`src/rtl/sort_pe.sv`:
```
// sort_pe: systolic odd-even sort PE holding a signed pair (a, b) with a multi-cycle compare-and-swap (optional SORT_PE_PROTO_CHECK_EN adds sticky proto_err)
module sort_pe #(
  parameter int FIX_POINT_WIDTH = 16,
  parameter int CMP_LAT         = 6
) (
  input  logic                       clk,
  input  logic                       rst_n,
  input  logic                       load_en,
  input  logic [FIX_POINT_WIDTH-1:0] load_a,
  input  logic [FIX_POINT_WIDTH-1:0] load_b,
  input  logic                       SL,
  input  logic                       SR,
  input  logic                       RL,
  input  logic                       RR,
  input  logic                       cmp_en,
  input  logic [FIX_POINT_WIDTH-1:0] left_in,
  input  logic [FIX_POINT_WIDTH-1:0] right_in,
  output logic [FIX_POINT_WIDTH-1:0] left_out,
  output logic                       left_out_valid,
  output logic [FIX_POINT_WIDTH-1:0] right_out,
  output logic                       right_out_valid,
  output logic [FIX_POINT_WIDTH-1:0] a_out,
  output logic [FIX_POINT_WIDTH-1:0] b_out,
  output logic                       busy,
`ifdef SORT_PE_PROTO_CHECK_EN
  output logic                       proto_err,
`endif
  output logic                       cmp_done
);
  typedef enum logic [1:0] {IDLE, CMP, WRITE} state_t;
  localparam logic [3:0] LAST = 4'(CMP_LAT - 1);
  state_t state_q, state_d;
  logic [FIX_POINT_WIDTH-1:0] a_q, a_d, b_q, b_d;
  logic [3:0] cnt_q, cnt_d;
  logic busy_q, busy_d, cmp_done_q, cmp_done_d;
  logic left_out_valid_q, left_out_valid_d, right_out_valid_q, right_out_valid_d;
  logic cmp_en_q, cmp_en_d, armed_q, armed_d;
  logic start;
  // armed blocks a compare until cmp_en has been seen low after reset
  assign start = cmp_en && !cmp_en_q && armed_q;
  // next-state: load beats receive, receive (idle only) beats compare
  always_comb begin
    a_d = a_q;
    b_d = b_q;
    state_d = state_q;
    cnt_d = cnt_q;
    cmp_done_d = 1'b0;
    if (load_en) begin
      a_d = load_a;
      b_d = load_b;
      state_d = IDLE;
      cnt_d = '0;
    end else begin
      case (state_q)
        IDLE: begin
          a_d = RL ? left_in : a_q;
          b_d = RR ? right_in : b_q;
          state_d = start ? CMP : IDLE;
          cnt_d = start ? 4'd1 : cnt_q;
        end
        CMP: begin
          state_d = (cnt_q == LAST) ? WRITE : CMP;
          cnt_d = (cnt_q == LAST) ? cnt_q : cnt_q + 4'd1;
        end
        WRITE: begin
          a_d = ($signed(a_q) > $signed(b_q)) ? b_q : a_q;
          b_d = ($signed(a_q) > $signed(b_q)) ? a_q : b_q;
          cmp_done_d = 1'b1;
          state_d = IDLE;
          cnt_d = '0;
        end
        default: state_d = IDLE;
      endcase
    end
    busy_d = state_d != IDLE;
    left_out_valid_d = SL;
    right_out_valid_d = SR;
    cmp_en_d = cmp_en;
    armed_d = armed_q | ~cmp_en;
  end
  // state and datapath registers
  always_ff @(posedge clk or negedge rst_n) begin
    if (!rst_n) begin
      state_q <= IDLE;
      a_q <= '0;
      b_q <= '0;
      cnt_q <= '0;
      busy_q <= 1'b0;
      cmp_done_q <= 1'b0;
      left_out_valid_q <= 1'b0;
      right_out_valid_q <= 1'b0;
      cmp_en_q <= 1'b0;
      armed_q <= 1'b0;
    end else begin
      state_q <= state_d;
      a_q <= a_d;
      b_q <= b_d;
      cnt_q <= cnt_d;
      busy_q <= busy_d;
      cmp_done_q <= cmp_done_d;
      left_out_valid_q <= left_out_valid_d;
      right_out_valid_q <= right_out_valid_d;
      cmp_en_q <= cmp_en_d;
      armed_q <= armed_d;
    end
  end
  assign left_out = a_q;
  assign right_out = b_q;
  assign a_out = a_q;
  assign b_out = b_q;
  assign left_out_valid = left_out_valid_q;
  assign right_out_valid = right_out_valid_q;
  assign busy = busy_q;
  assign cmp_done = cmp_done_q;
`ifdef SORT_PE_PROTO_CHECK_EN
  logic proto_err_q, proto_err_d;
  // sticky flag for strobe misuse
  always_comb begin
    proto_err_d = proto_err_q | (busy_q & (RL | RR)) | (busy_q & cmp_en & ~cmp_en_q) | (SL & RL) | (SR & RR);
  end
  // proto_err register
  always_ff @(posedge clk or negedge rst_n) begin
    if (!rst_n) proto_err_q <= 1'b0;
    else proto_err_q <= proto_err_d;
  end
  assign proto_err = proto_err_q;
`endif
endmodule

```
`config.mk`:
```
export PLATFORM = asap7
export DESIGN_NAME = sort_pe
export DESIGN_NICKNAME = d
export VERILOG_FILES = /design/src/rtl/sort_pe.sv
export SDC_FILE = /design/constraint.sdc
export NUM_CORES = 1
export LEC_CHECK = 0
export BUFFER_PORTS_ARGS = -buffer_cell BUFx2_ASAP7_75t_R
export CORE_MARGIN = 1.2
export CORE_UTILIZATION = 30
export CORNER = TC
export DETAILED_ROUTE_END_ITERATION = 6
export GPL_ROUTABILITY_DRIVEN = 0
export PLACE_DENSITY = 0.54
export SLEW_MARGIN = 20
export SYNTH_ARGS = -nofsm -noshare
export SYNTH_HDL_FRONTEND = slang
export SYNTH_SLANG_ARGS = --single-unit
```
`constraint.sdc`:
```
# times in ps, capacitances in fF
create_clock -name clk -period 445 [get_ports clk]
set_clock_uncertainty 20 [all_clocks]
set_input_delay 22.25 -clock clk [delete_from_list [all_inputs] [get_ports clk]]
set_output_delay 22.25 -clock clk [all_outputs]
set_load 1 [all_outputs]
```
==> results of run 1 <==
==> where the power goes <==
part	switching [mW]	total, mW	internal [mW]
Clock	0.0406	0.0873	0.0466
Combinational	0.0956	0.194	0.0985
Sequential	0.0152	0.123	0.108
==> path summary, 6_finish.rpt <==
path / start / end
min reg2reg: armed_q$_DFF_PN0_ / armed_q$_DFF_PN0_
min: rst_n / cnt_q[1]$_DFFE_PN0P_
max reg2reg: b_out[5]$_DFFE_PN0P_ / b_out[11]$_DFFE_PN0P_
max in group asynchronous: rst_n / cnt_q[2]$_DFFE_PN0P_
min in group clk: load_en / a_out[14]$_DFFE_PN0P_
max: b_out[5]$_DFFE_PN0P_ / b_out[11]$_DFFE_PN0P_
==> metal layers <==
metal	GRT usage (%)	part of all wire, %
M2	19.6	42
M5	1.86	3.0
M4	2.36	9.4
M6	0	0
M7	0	0
M3	15.7	45
==> state kept, by name, indices dropped and copies added, names as in the netlist <==
signal,count
right_out_valid,1
cmp_en_q,1
cmp_done,1
cnt_q,4
a_out,16
b_out,16
armed_q,1
left_out_valid,1
busy,1
state_q,2
==> synth_stat cells, types with 6 or more instances <==
master / count / area share, %
INVx2: 16 / 1.5
AND4x1: 6 / 0.96
NAND2x1: 6 / 0.82
OA21x2: 35 / 5.6
XNOR2x2: 6 / 1.5
INVx1: 30 / 2.1
DFFASRHQNx1: 44 / 26
AO21x1: 40 / 5.5
AND2x2: 40 / 5.5
AND3x1: 34 / 4.7
AO31x2: 30 / 11
OA211x2: 37 / 6.8
BUFx2: 59 / 6.7
AO21x2: 30 / 4.8
OR2x2: 33 / 4.5
==> kinds of logic (layout without fill, tap and decap cells) <==
kind of cell / count (synthesis) / count (layout) / synth area share [%]
compound gates: 193 / 193 / 38.2
flops: 44 / 44 / 26.1
buf+inv: 117 / 248 / 13.0
fa+ha+maj: 3 / 3 / 0.616
simple gates: 135 / 135 / 19.4
other cells: 1 / 44 / 0.0684
xor+xnor: 10 / 10 / 2.60
==> through the flow <==
stage | cells | hold slack [ps] | power [mW]
2_1_floorplan | 546 | -18.9 | 0.267
3_3_place_gp | 734 | 7.80 | 0.314
3_5_place_dp | 734 | 7.73 | 0.315
4_1_cts | 783 | 2.23 | 0.407
5_1_grt | 783 | 5.40 | 0.420
6_report | 783 | 3.93 | 0.404
==> cell usage in the layout (no fill, tap or decap), types with 3 or more instances in the layout <==
cell	instances
OR4x1	3
AOI211x1	4
MAJx2	3
NAND2x1	6
DFFASRHQNx1	44
OAI21x1	4
AO21x1	40
AND3x1	34
XNOR2x2	6
AO31x2	30
OA21x2	35
AO21x2	30
BUFx4	5
INVx1	30
BUFx2	180
AND4x1	6
OR2x2	33
AND2x2	40
TIEHIx1	44
BUFx3	9
BUFx10	3
XNOR2x1	4
AO32x1	3
NOR2x1	4
OR3x1	5
INVx2	16
OA211x2	37
==> layout make-up <==
type | count | area, um^2
fill | 1069 | 129
sequential | 44 | 16.7
timing repair buffer | 192 | 14.4
tap | 106 | 3.09
multi-input combinational | 341 | 38.9
clock buffer | 8 | 1.09
inverter | 48 | 2.39
tie | 44 | 1.92
==> worst max-delay path, cell delays in order, from the launching register on <==
cell and delay (ps):
DFFASRHQNx1 79, XNOR2x1 33, AND4x1 37, AND5x2 44, NOR3x1 19, OAI21x1 31, BUFx10 49, AO31x2 29
AO21x2 16
==> timing repair <==
item | CTS | global route
hold buffers | 41 | 0
setup endpoints to repair | 0 | 0
hold endpoints to repair | 73 | 0
setup buffers | 0 | 0
==> impl_metrics.env, run 1 <==
export IMPL_status="complete, no violations"
export IMPL_wl_per_cell_um=2.49
export IMPL_hold_viol_final=0
export IMPL_drc=0
export IMPL_ant_nets=0
export IMPL_peakVddDrop_uv=1890
export IMPL_crit_type="reg2reg"
export IMPL_cts_tree="built"
export IMPL_m4RoutedLength_um=184
export IMPL_async_reset_ff_share_pct=100
export IMPL_power_density_nw_per_um2=5160
export IMPL_crit_required_ps=467
export IMPL_start_kind="register"
export IMPL_max_freq_ghz=2.56
export IMPL_rsz0062_at_grt="false"
export IMPL_hpwl_um=1430
export IMPL_port_buffers=139
export IMPL_utilization_pct=37.7
export IMPL_vias=5574
export IMPL_vias_per_cell=7.12
export IMPL_drive_gt1_share_pct=64.5
export IMPL_dpl_cell_area_um2=74.4
export IMPL_cts_root_buf="BUFx4"
export IMPL_yosysUniqueCellTypes=38
export IMPL_ys_seq_elements=44
export IMPL_cts_max_path_buffers=2
export IMPL_fin_ws_ps=54.9
export IMPL_numCtsBuffers=5
export IMPL_path_max_fanout=24
export IMPL_core_area_um2=208
export IMPL_finalSetupViolCount=0
export IMPL_die_h_um=17.0
export IMPL_wirelength_um=1950
export IMPL_reg2reg_depth=8
export IMPL_gr_total_overflow=0
export IMPL_syn_area_um2=63.9
export IMPL_clkTransAtPathRegs_ps=27
export IMPL_place_ws_ps=65.9
export IMPL_start_util_pct=30.7
export IMPL_die_w_um=17.0
export IMPL_endpoint_kind="register"
export IMPL_clock_latency_ps=60
export IMPL_drv_cap=0
export IMPL_critPathArrivalTime_ps=412
export IMPL_avgSynthCellArea_um2=0.127
export IMPL_dieArea_um2=289
export IMPL_reg2reg_slack_ps=55
export IMPL_cts_resized=0
export IMPL_wl_m3_um=887
export IMPL_seq_area_frac_synth_pct=26.1
export IMPL_grtUsageTotal_pct=8.09
export IMPL_cts_sinks=44
export IMPL_ioPinCount=140
export IMPL_grt_max_degree=41
export IMPL_maxSlewViolCount=0
export IMPL_ys_flop_type="DFFASRHQNx1"
export IMPL_p_leak_nw=61.6
export IMPL_slew_headroom_pct=43.6
export IMPL_drt_pass1_iterations=3
export IMPL_hp_class="in2async"
export IMPL_period_minus_slack_ps=390
export IMPL_areaGrowthSynthToFinish_pct=22.7
export IMPL_worstMarginPinSlew_ps=180
export IMPL_wl_m2_um=819
export IMPL_rows=53
export IMPL_fin_area_um2=78.4
export IMPL_fin_crit_sh_pct=87.7
export IMPL_netlist_instances=503
export IMPL_ys_warn_count=1
export IMPL_cts_htree_levels=2
export IMPL_first_iter_violations=113
export IMPL_setup_tns_ps=0
export IMPL_nNetsFinal=748
export IMPL_grt_pass1_wl_um=2920
export IMPL_grt_pass1_vias=5231
export IMPL_antenna_cells=0
Note: power is estimated with default switching activity, not from simulation.
==> inputs of run 2 (changes only) <==
- clock period: 445 -> 430 ps (I/O delays scaled with it)
==> run 2 against run 1 <==
Compared with the run above: setup slack worse by 5.0 ps; clock-buffer cell count decreased by 1; first-iteration DRC count is 27% lower; power fell by 0.93%; sequential cell count stayed put; maximum frequency grew 2.6%; largest cell class unchanged.
==> impl_metrics.env, run 2 (synthesis results as in run 1) <==
export IMPL_vias=5558
export IMPL_drt_pass1_iterations=3
export IMPL_finalSetupViolCount=0
export IMPL_rsz0062_at_grt="false"
export IMPL_wirelength_um=1950
export IMPL_wl_m3_um=880
export IMPL_start_util_pct=30.7
export IMPL_grt_max_degree=41
export IMPL_maxSlewViolCount=0
export IMPL_vias_per_cell=7.09
export IMPL_hp_class="in2reg"
export IMPL_reg2reg_depth=8
export IMPL_hold_depth=5
export IMPL_die_w_um=17.0
export IMPL_dp_cells=734
export IMPL_setup_tns_ps=0
export IMPL_nNetsFinal=750
export IMPL_clkTransAtPathRegs_ps=26
export IMPL_min_from="load_b[5]"
export IMPL_crit_start="b_out[5]$_DFFE_PN0P_"
export IMPL_start_kind="register"
export IMPL_grt_pass1_wl_um=2930
export IMPL_cts_max_path_buffers=2
export IMPL_wl_per_cell_um=2.49
export IMPL_gr_total_overflow=0
export IMPL_core_area_um2=208
export IMPL_critPathArrivalTime_ps=402
export IMPL_areaGrowthSynthToFinish_pct=22.6
export IMPL_numCtsBuffers=5
export IMPL_max_freq_ghz=2.63
export IMPL_whs_endpoint="b_out[5]$_DFFE_PN0P_"
export IMPL_slowest_delay_ps=78
export IMPL_rows=53
export IMPL_crit_slowest_cell="DFFASRHQNx1"
export IMPL_status="complete, no violations"
export IMPL_drive_gt1_share_pct=64.6
export IMPL_reg2reg_slack_ps=50
export IMPL_hold_viol_final=0
export IMPL_m4RoutedLength_um=190
export IMPL_worstMarginPinSlew_ps=147
export IMPL_clock_latency_ps=59
export IMPL_worstReg2RegStart="b_out[5]$_DFFE_PN0P_"
export IMPL_endpoint_kind="register"
export IMPL_p_leak_nw=61.5
export IMPL_crit_required_ps=452
export IMPL_ant_nets=0
export IMPL_path_max_fanout=12
export IMPL_final_cell_mix="BUFx2, DFFASRHQNx1, TIEHIx1"
export IMPL_final_common_cell="BUFx2"
export IMPL_fin_crit_sh_pct=88.4
export IMPL_cp_cell_sequence="XNOR2x1 -> AND4x1 -> AND5x2 -> NOR3x1 -> OAI21x1 -> BUFx3 -> AO31x2 -> AO21x2"
export IMPL_grtUsageTotal_pct=8.09
export IMPL_period_minus_slack_ps=380
export IMPL_die_h_um=17.0
export IMPL_postCtsSetupRepairBufs=0
export IMPL_cts_htree_levels=2
export IMPL_cts_root_buf="BUFx4"
export IMPL_hpwl_um=1430
export IMPL_wl_m2_um=822
export IMPL_drc=0
export IMPL_dieArea_um2=289
export IMPL_antenna_cells=0
export IMPL_peakVddDrop_uv=1340
export IMPL_rr_endpoint="b_out[9]$_DFFE_PN0P_"
export IMPL_finalNonFillerCells=784
export IMPL_ioPinCount=140
export IMPL_drv_cap=0
export IMPL_highest_layer="M5"
export IMPL_grt_pass1_vias=5070
export IMPL_power_density_nw_per_um2=5110
export IMPL_port_buffers=139
export IMPL_cts_tree="built"
export IMPL_slew_headroom_pct=54.2
export IMPL_cts_resized=0
export IMPL_postCtsHoldBufs=43
export IMPL_first_iter_violations=82
export IMPL_crit_type="reg2reg"
export IMPL_cts_sinks=44
## run 2: area by class of cell
type                            count  area [um^2]
Fill cell                        1072          130
Timing Repair Buffer              194         14.6
Tie cell                           44         1.92
Clock buffer                        7        0.787
Multi-Input combinational cell    341         38.9
Inverter                           48         2.39
Sequential cell                    44         16.7
Tap cell                          106         3.09
## run 2: power breakdown
part	internal (mW)	switching [mW]	total [mW]
logic	0.101	0.0992	0.200
registers	0.112	0.0155	0.127
clock network	0.0332	0.0400	0.0732
## run 2: worst max-delay path: cells and delay by family, from the launching register on
family | cells | cell delay [ps]
XOR/XNOR | 1 | 32
flip-flops | 1 | 78
buffers and inverters | 1 | 51
AND/OR/NAND/NOR | 3 | 103
AO/OA/AOI/OAI | 3 | 74
## run 2: how the worst max path moves through the flow
| stage | end | slack (ps) |
|---|---|---|
| floorplan | a_out[0]$_DFFE_PN0P_ | 99 |
| global placement | b_out[8]$_DFFE_PN0P_ | 60 |
| detailed placement | b_out[8]$_DFFE_PN0P_ | 55 |
| CTS | b_out[8]$_DFFE_PN0P_ | 52 |
| global route | b_out[8]$_DFFE_PN0P_ | 42 |
| finish | b_out[9]$_DFFE_PN0P_ | 50 |
## run 2: per-layer routing
metal	global-route usage, %	up-vias
M6	0	0
M1	-	2040
M3	15.3	366
M5	1.96	0
M2	19.9	3084
M4	2.27	68
M7	0	-
## run 2: through the flow
stage	area (um^2)	hold WS, ps	power (mW)	util [%]	setup slack [ps]
final	78.3	7.86	0.401	37.7	49.9
after global routing	78.3	4.78	0.417	37.7	41.6
after CTS	78.3	7.20	0.404	37.7	51.9
after detailed placement	74.4	7.34	0.325	35.8	55.4
after global placement	74.4	7.09	0.324	35.8	60.1
after floorplan	65.8	-19.7	0.277	-	98.9
==> inputs of run 3 (changes only) <==
--- a/config.mk
+++ b/config.mk
@@ -8,9 +8,9 @@
 export BUFFER_PORTS_ARGS = -buffer_cell BUFx2_ASAP7_75t_R
 export CORE_MARGIN = 1.2
-export CORE_UTILIZATION = 30
+export CORE_UTILIZATION = 45
 export CORNER = TC
 export DETAILED_ROUTE_END_ITERATION = 6
 export GPL_ROUTABILITY_DRIVEN = 0
-export PLACE_DENSITY = 0.54
+export PLACE_DENSITY = 0.73
 export SLEW_MARGIN = 20
 export SYNTH_ARGS = -nofsm -noshare
==> constraint.sdc (replaced) <==
# times in ps, capacitances in fF
create_clock -name clk -period 470 [get_ports clk]
set_clock_uncertainty 20 [all_clocks]
set_input_delay 94 -clock clk [delete_from_list [all_inputs] [get_ports clk]]
set_output_delay 94 -clock clk [all_outputs]
set_load 1 [all_outputs]
==> run 3 against run 2 <==
Compared with the run above: power shrank 11%; cell area shrank 5.1%; largest cell class unchanged; setup slack improved by 29 ps; global-route usage is 1.7 points higher; largest power group unchanged; sequential cell count did not move; final cell count is 8.2% lower; combinational power fell by 13%; via count fell by 4.5%.
==> impl_metrics.env, run 3 (synthesis results as in run 1) <==
export IMPL_drc=0
export IMPL_grt_max_degree=45
export IMPL_nNetsFinal=705
export IMPL_grt_pass1_vias=5039
export IMPL_areaGrowthSynthToFinish_pct=16.4
export IMPL_cp_cell_sequence="XNOR2x1 -> AND4x1 -> AND5x2 -> AOI21x1 -> OAI21x1 -> BUFx6f -> AO31x2 -> AO21x2"
export IMPL_postCtsHoldBufs=0
export IMPL_dieArea_um2=205
export IMPL_worstMarginPinSlew_ps=204
export IMPL_crit_required_ps=491
export IMPL_path_buf_inv=1
export IMPL_switching_share_pct=38.3
export IMPL_power_density_nw_per_um2=4790
export IMPL_ant_nets=0
export IMPL_cts_resized=0
export IMPL_period_minus_slack_ps=391
export IMPL_port_buffers=139
export IMPL_grtUsageTotal_pct=9.81
export IMPL_finalNonFillerCells=720
export IMPL_hpwl_um=1270
export IMPL_utilization_pct=54.2
export IMPL_maxSlewViolCount=0
export IMPL_cts_tree="built"
export IMPL_antenna_cells=0
export IMPL_start_util_pct=46.5
export IMPL_setup_tns_ps=0
export IMPL_slew_headroom_pct=36.2
export IMPL_place_ws_ps=67.4
export IMPL_drive_gt1_share_pct=62.1
export IMPL_path_max_fanout=24
export IMPL_hp_class="in2reg"
export IMPL_endpoint_kind="register"
export IMPL_worstReg2RegStart="b_out[5]$_DFFE_PN0P_"
export IMPL_gr_total_overflow=0
export IMPL_grt_pass1_wl_um=2590
export IMPL_final_cell_mix="BUFx2, DFFASRHQNx1, TIEHIx1"
export IMPL_clkTransAtPathRegs_ps=26
export IMPL_internal_power_uw=220
export IMPL_path_depth=8
export IMPL_seqPwrFrac_pct=32.6
export IMPL_vias=5309
export IMPL_fin_area_um2=74.4
export IMPL_critPathArrivalTime_ps=412
export IMPL_rsz0062_at_grt="false"
export IMPL_cts_sinks=44
export IMPL_p_clk_share_pct=18.5
export IMPL_crit_start="b_out[5]$_DFFE_PN0P_"
export IMPL_die_h_um=14.3
export IMPL_fin_ws_ps=79.1
export IMPL_drv_cap=0
export IMPL_die_w_um=14.3
export IMPL_hold_slack_ps=13.2
export IMPL_fill_cells=763
export IMPL_switching_power_uw=136
export IMPL_total_power_uw=356
export IMPL_fin_crit_sh_pct=83.2
export IMPL_numCtsBuffers=5
export IMPL_core_area_um2=137
export IMPL_p_leak_nw=57.9
export IMPL_postCtsSetupRepairBufs=0
export IMPL_crit_type="reg2reg"
export IMPL_hold_depth=1
export IMPL_cts_htree_levels=2
export IMPL_vias_per_cell=7.37
export IMPL_dp_cells=712
export IMPL_critical_path_top_delay_family="compound AO/OA/AOI/OAI gates"
export IMPL_reg2reg_depth=8
export IMPL_start_kind="register"
export IMPL_finalSetupViolCount=0
export IMPL_wirelength_um=1700
export IMPL_wl_per_cell_um=2.36
export IMPL_ioPinCount=140
export IMPL_final_common_cell="BUFx2"
export IMPL_dpl_cell_area_um2=73.5
export IMPL_hold_viol_final=0
export IMPL_max_freq_ghz=2.56
export IMPL_peakVddDrop_uv=1600
export IMPL_cts_root_buf="BUFx4"
export IMPL_first_iter_violations=107
export IMPL_status="complete, no violations"
export IMPL_crit_slowest_cell="DFFASRHQNx1"
export IMPL_rows=43
export IMPL_clock_latency_ps=58
export IMPL_slowest_delay_ps=80
export IMPL_min_from="SL"
export IMPL_cts_max_path_buffers=2
export IMPL_drt_pass1_iterations=4
export IMPL_combPwrFrac_pct=48.9
[run 3: cell count changes in the layout (fill, tap and decap cells not counted), sizes merged]
cell,before,now
BUF,201,157
[run 3: final timing paths]
check | endpoint | slack (ps)
worst max-delay path | b_out[15]$_DFFE_PN0P_ | 79
worst max register to register | b_out[15]$_DFFE_PN0P_ | 79
max in group asynchronous | a_out[4]$_DFFE_PN0P_ | 339
worst min register to register | armed_q$_DFF_PN0_ | 33
worst min-delay path | left_out_valid$_DFF_PN0_ | 13
min in group asynchronous | right_out_valid$_DFF_PN0_ | 46
[run 3: power groups by stage]
| stage | clock, mW | combinational, mW | sequential (mW) |
|---|---|---|---|
| finish | 0.0659 | 0.174 | 0.116 |
| global route | 0.0701 | 0.182 | 0.117 |
| CTS | 0.0668 | 0.175 | 0.116 |
| detailed placement | 0 | 0.174 | 0.119 |
| global placement | 0 | 0.173 | 0.118 |
| floorplan | 0 | 0.136 | 0.117 |
[run 3: cell type report]
cell class                      count  area (um^2)  area share [%]
Inverter                           48         2.39            3.22
Clock buffer                        8        0.831            1.12
Timing Repair Buffer              149         11.2            15.0
Tie cell                           44         1.92            2.59
Sequential cell                    44         16.7            22.4
Tap cell                           86         2.51            3.37
Multi-Input combinational cell    341         38.9            52.2
[run 3: layer usage]
layer	GRT usage, %	wire length [um]
M4	3.46	227
M6	0	0
M3	19.9	809
M5	3.38	90
M2	21.0	568
M7	0	0
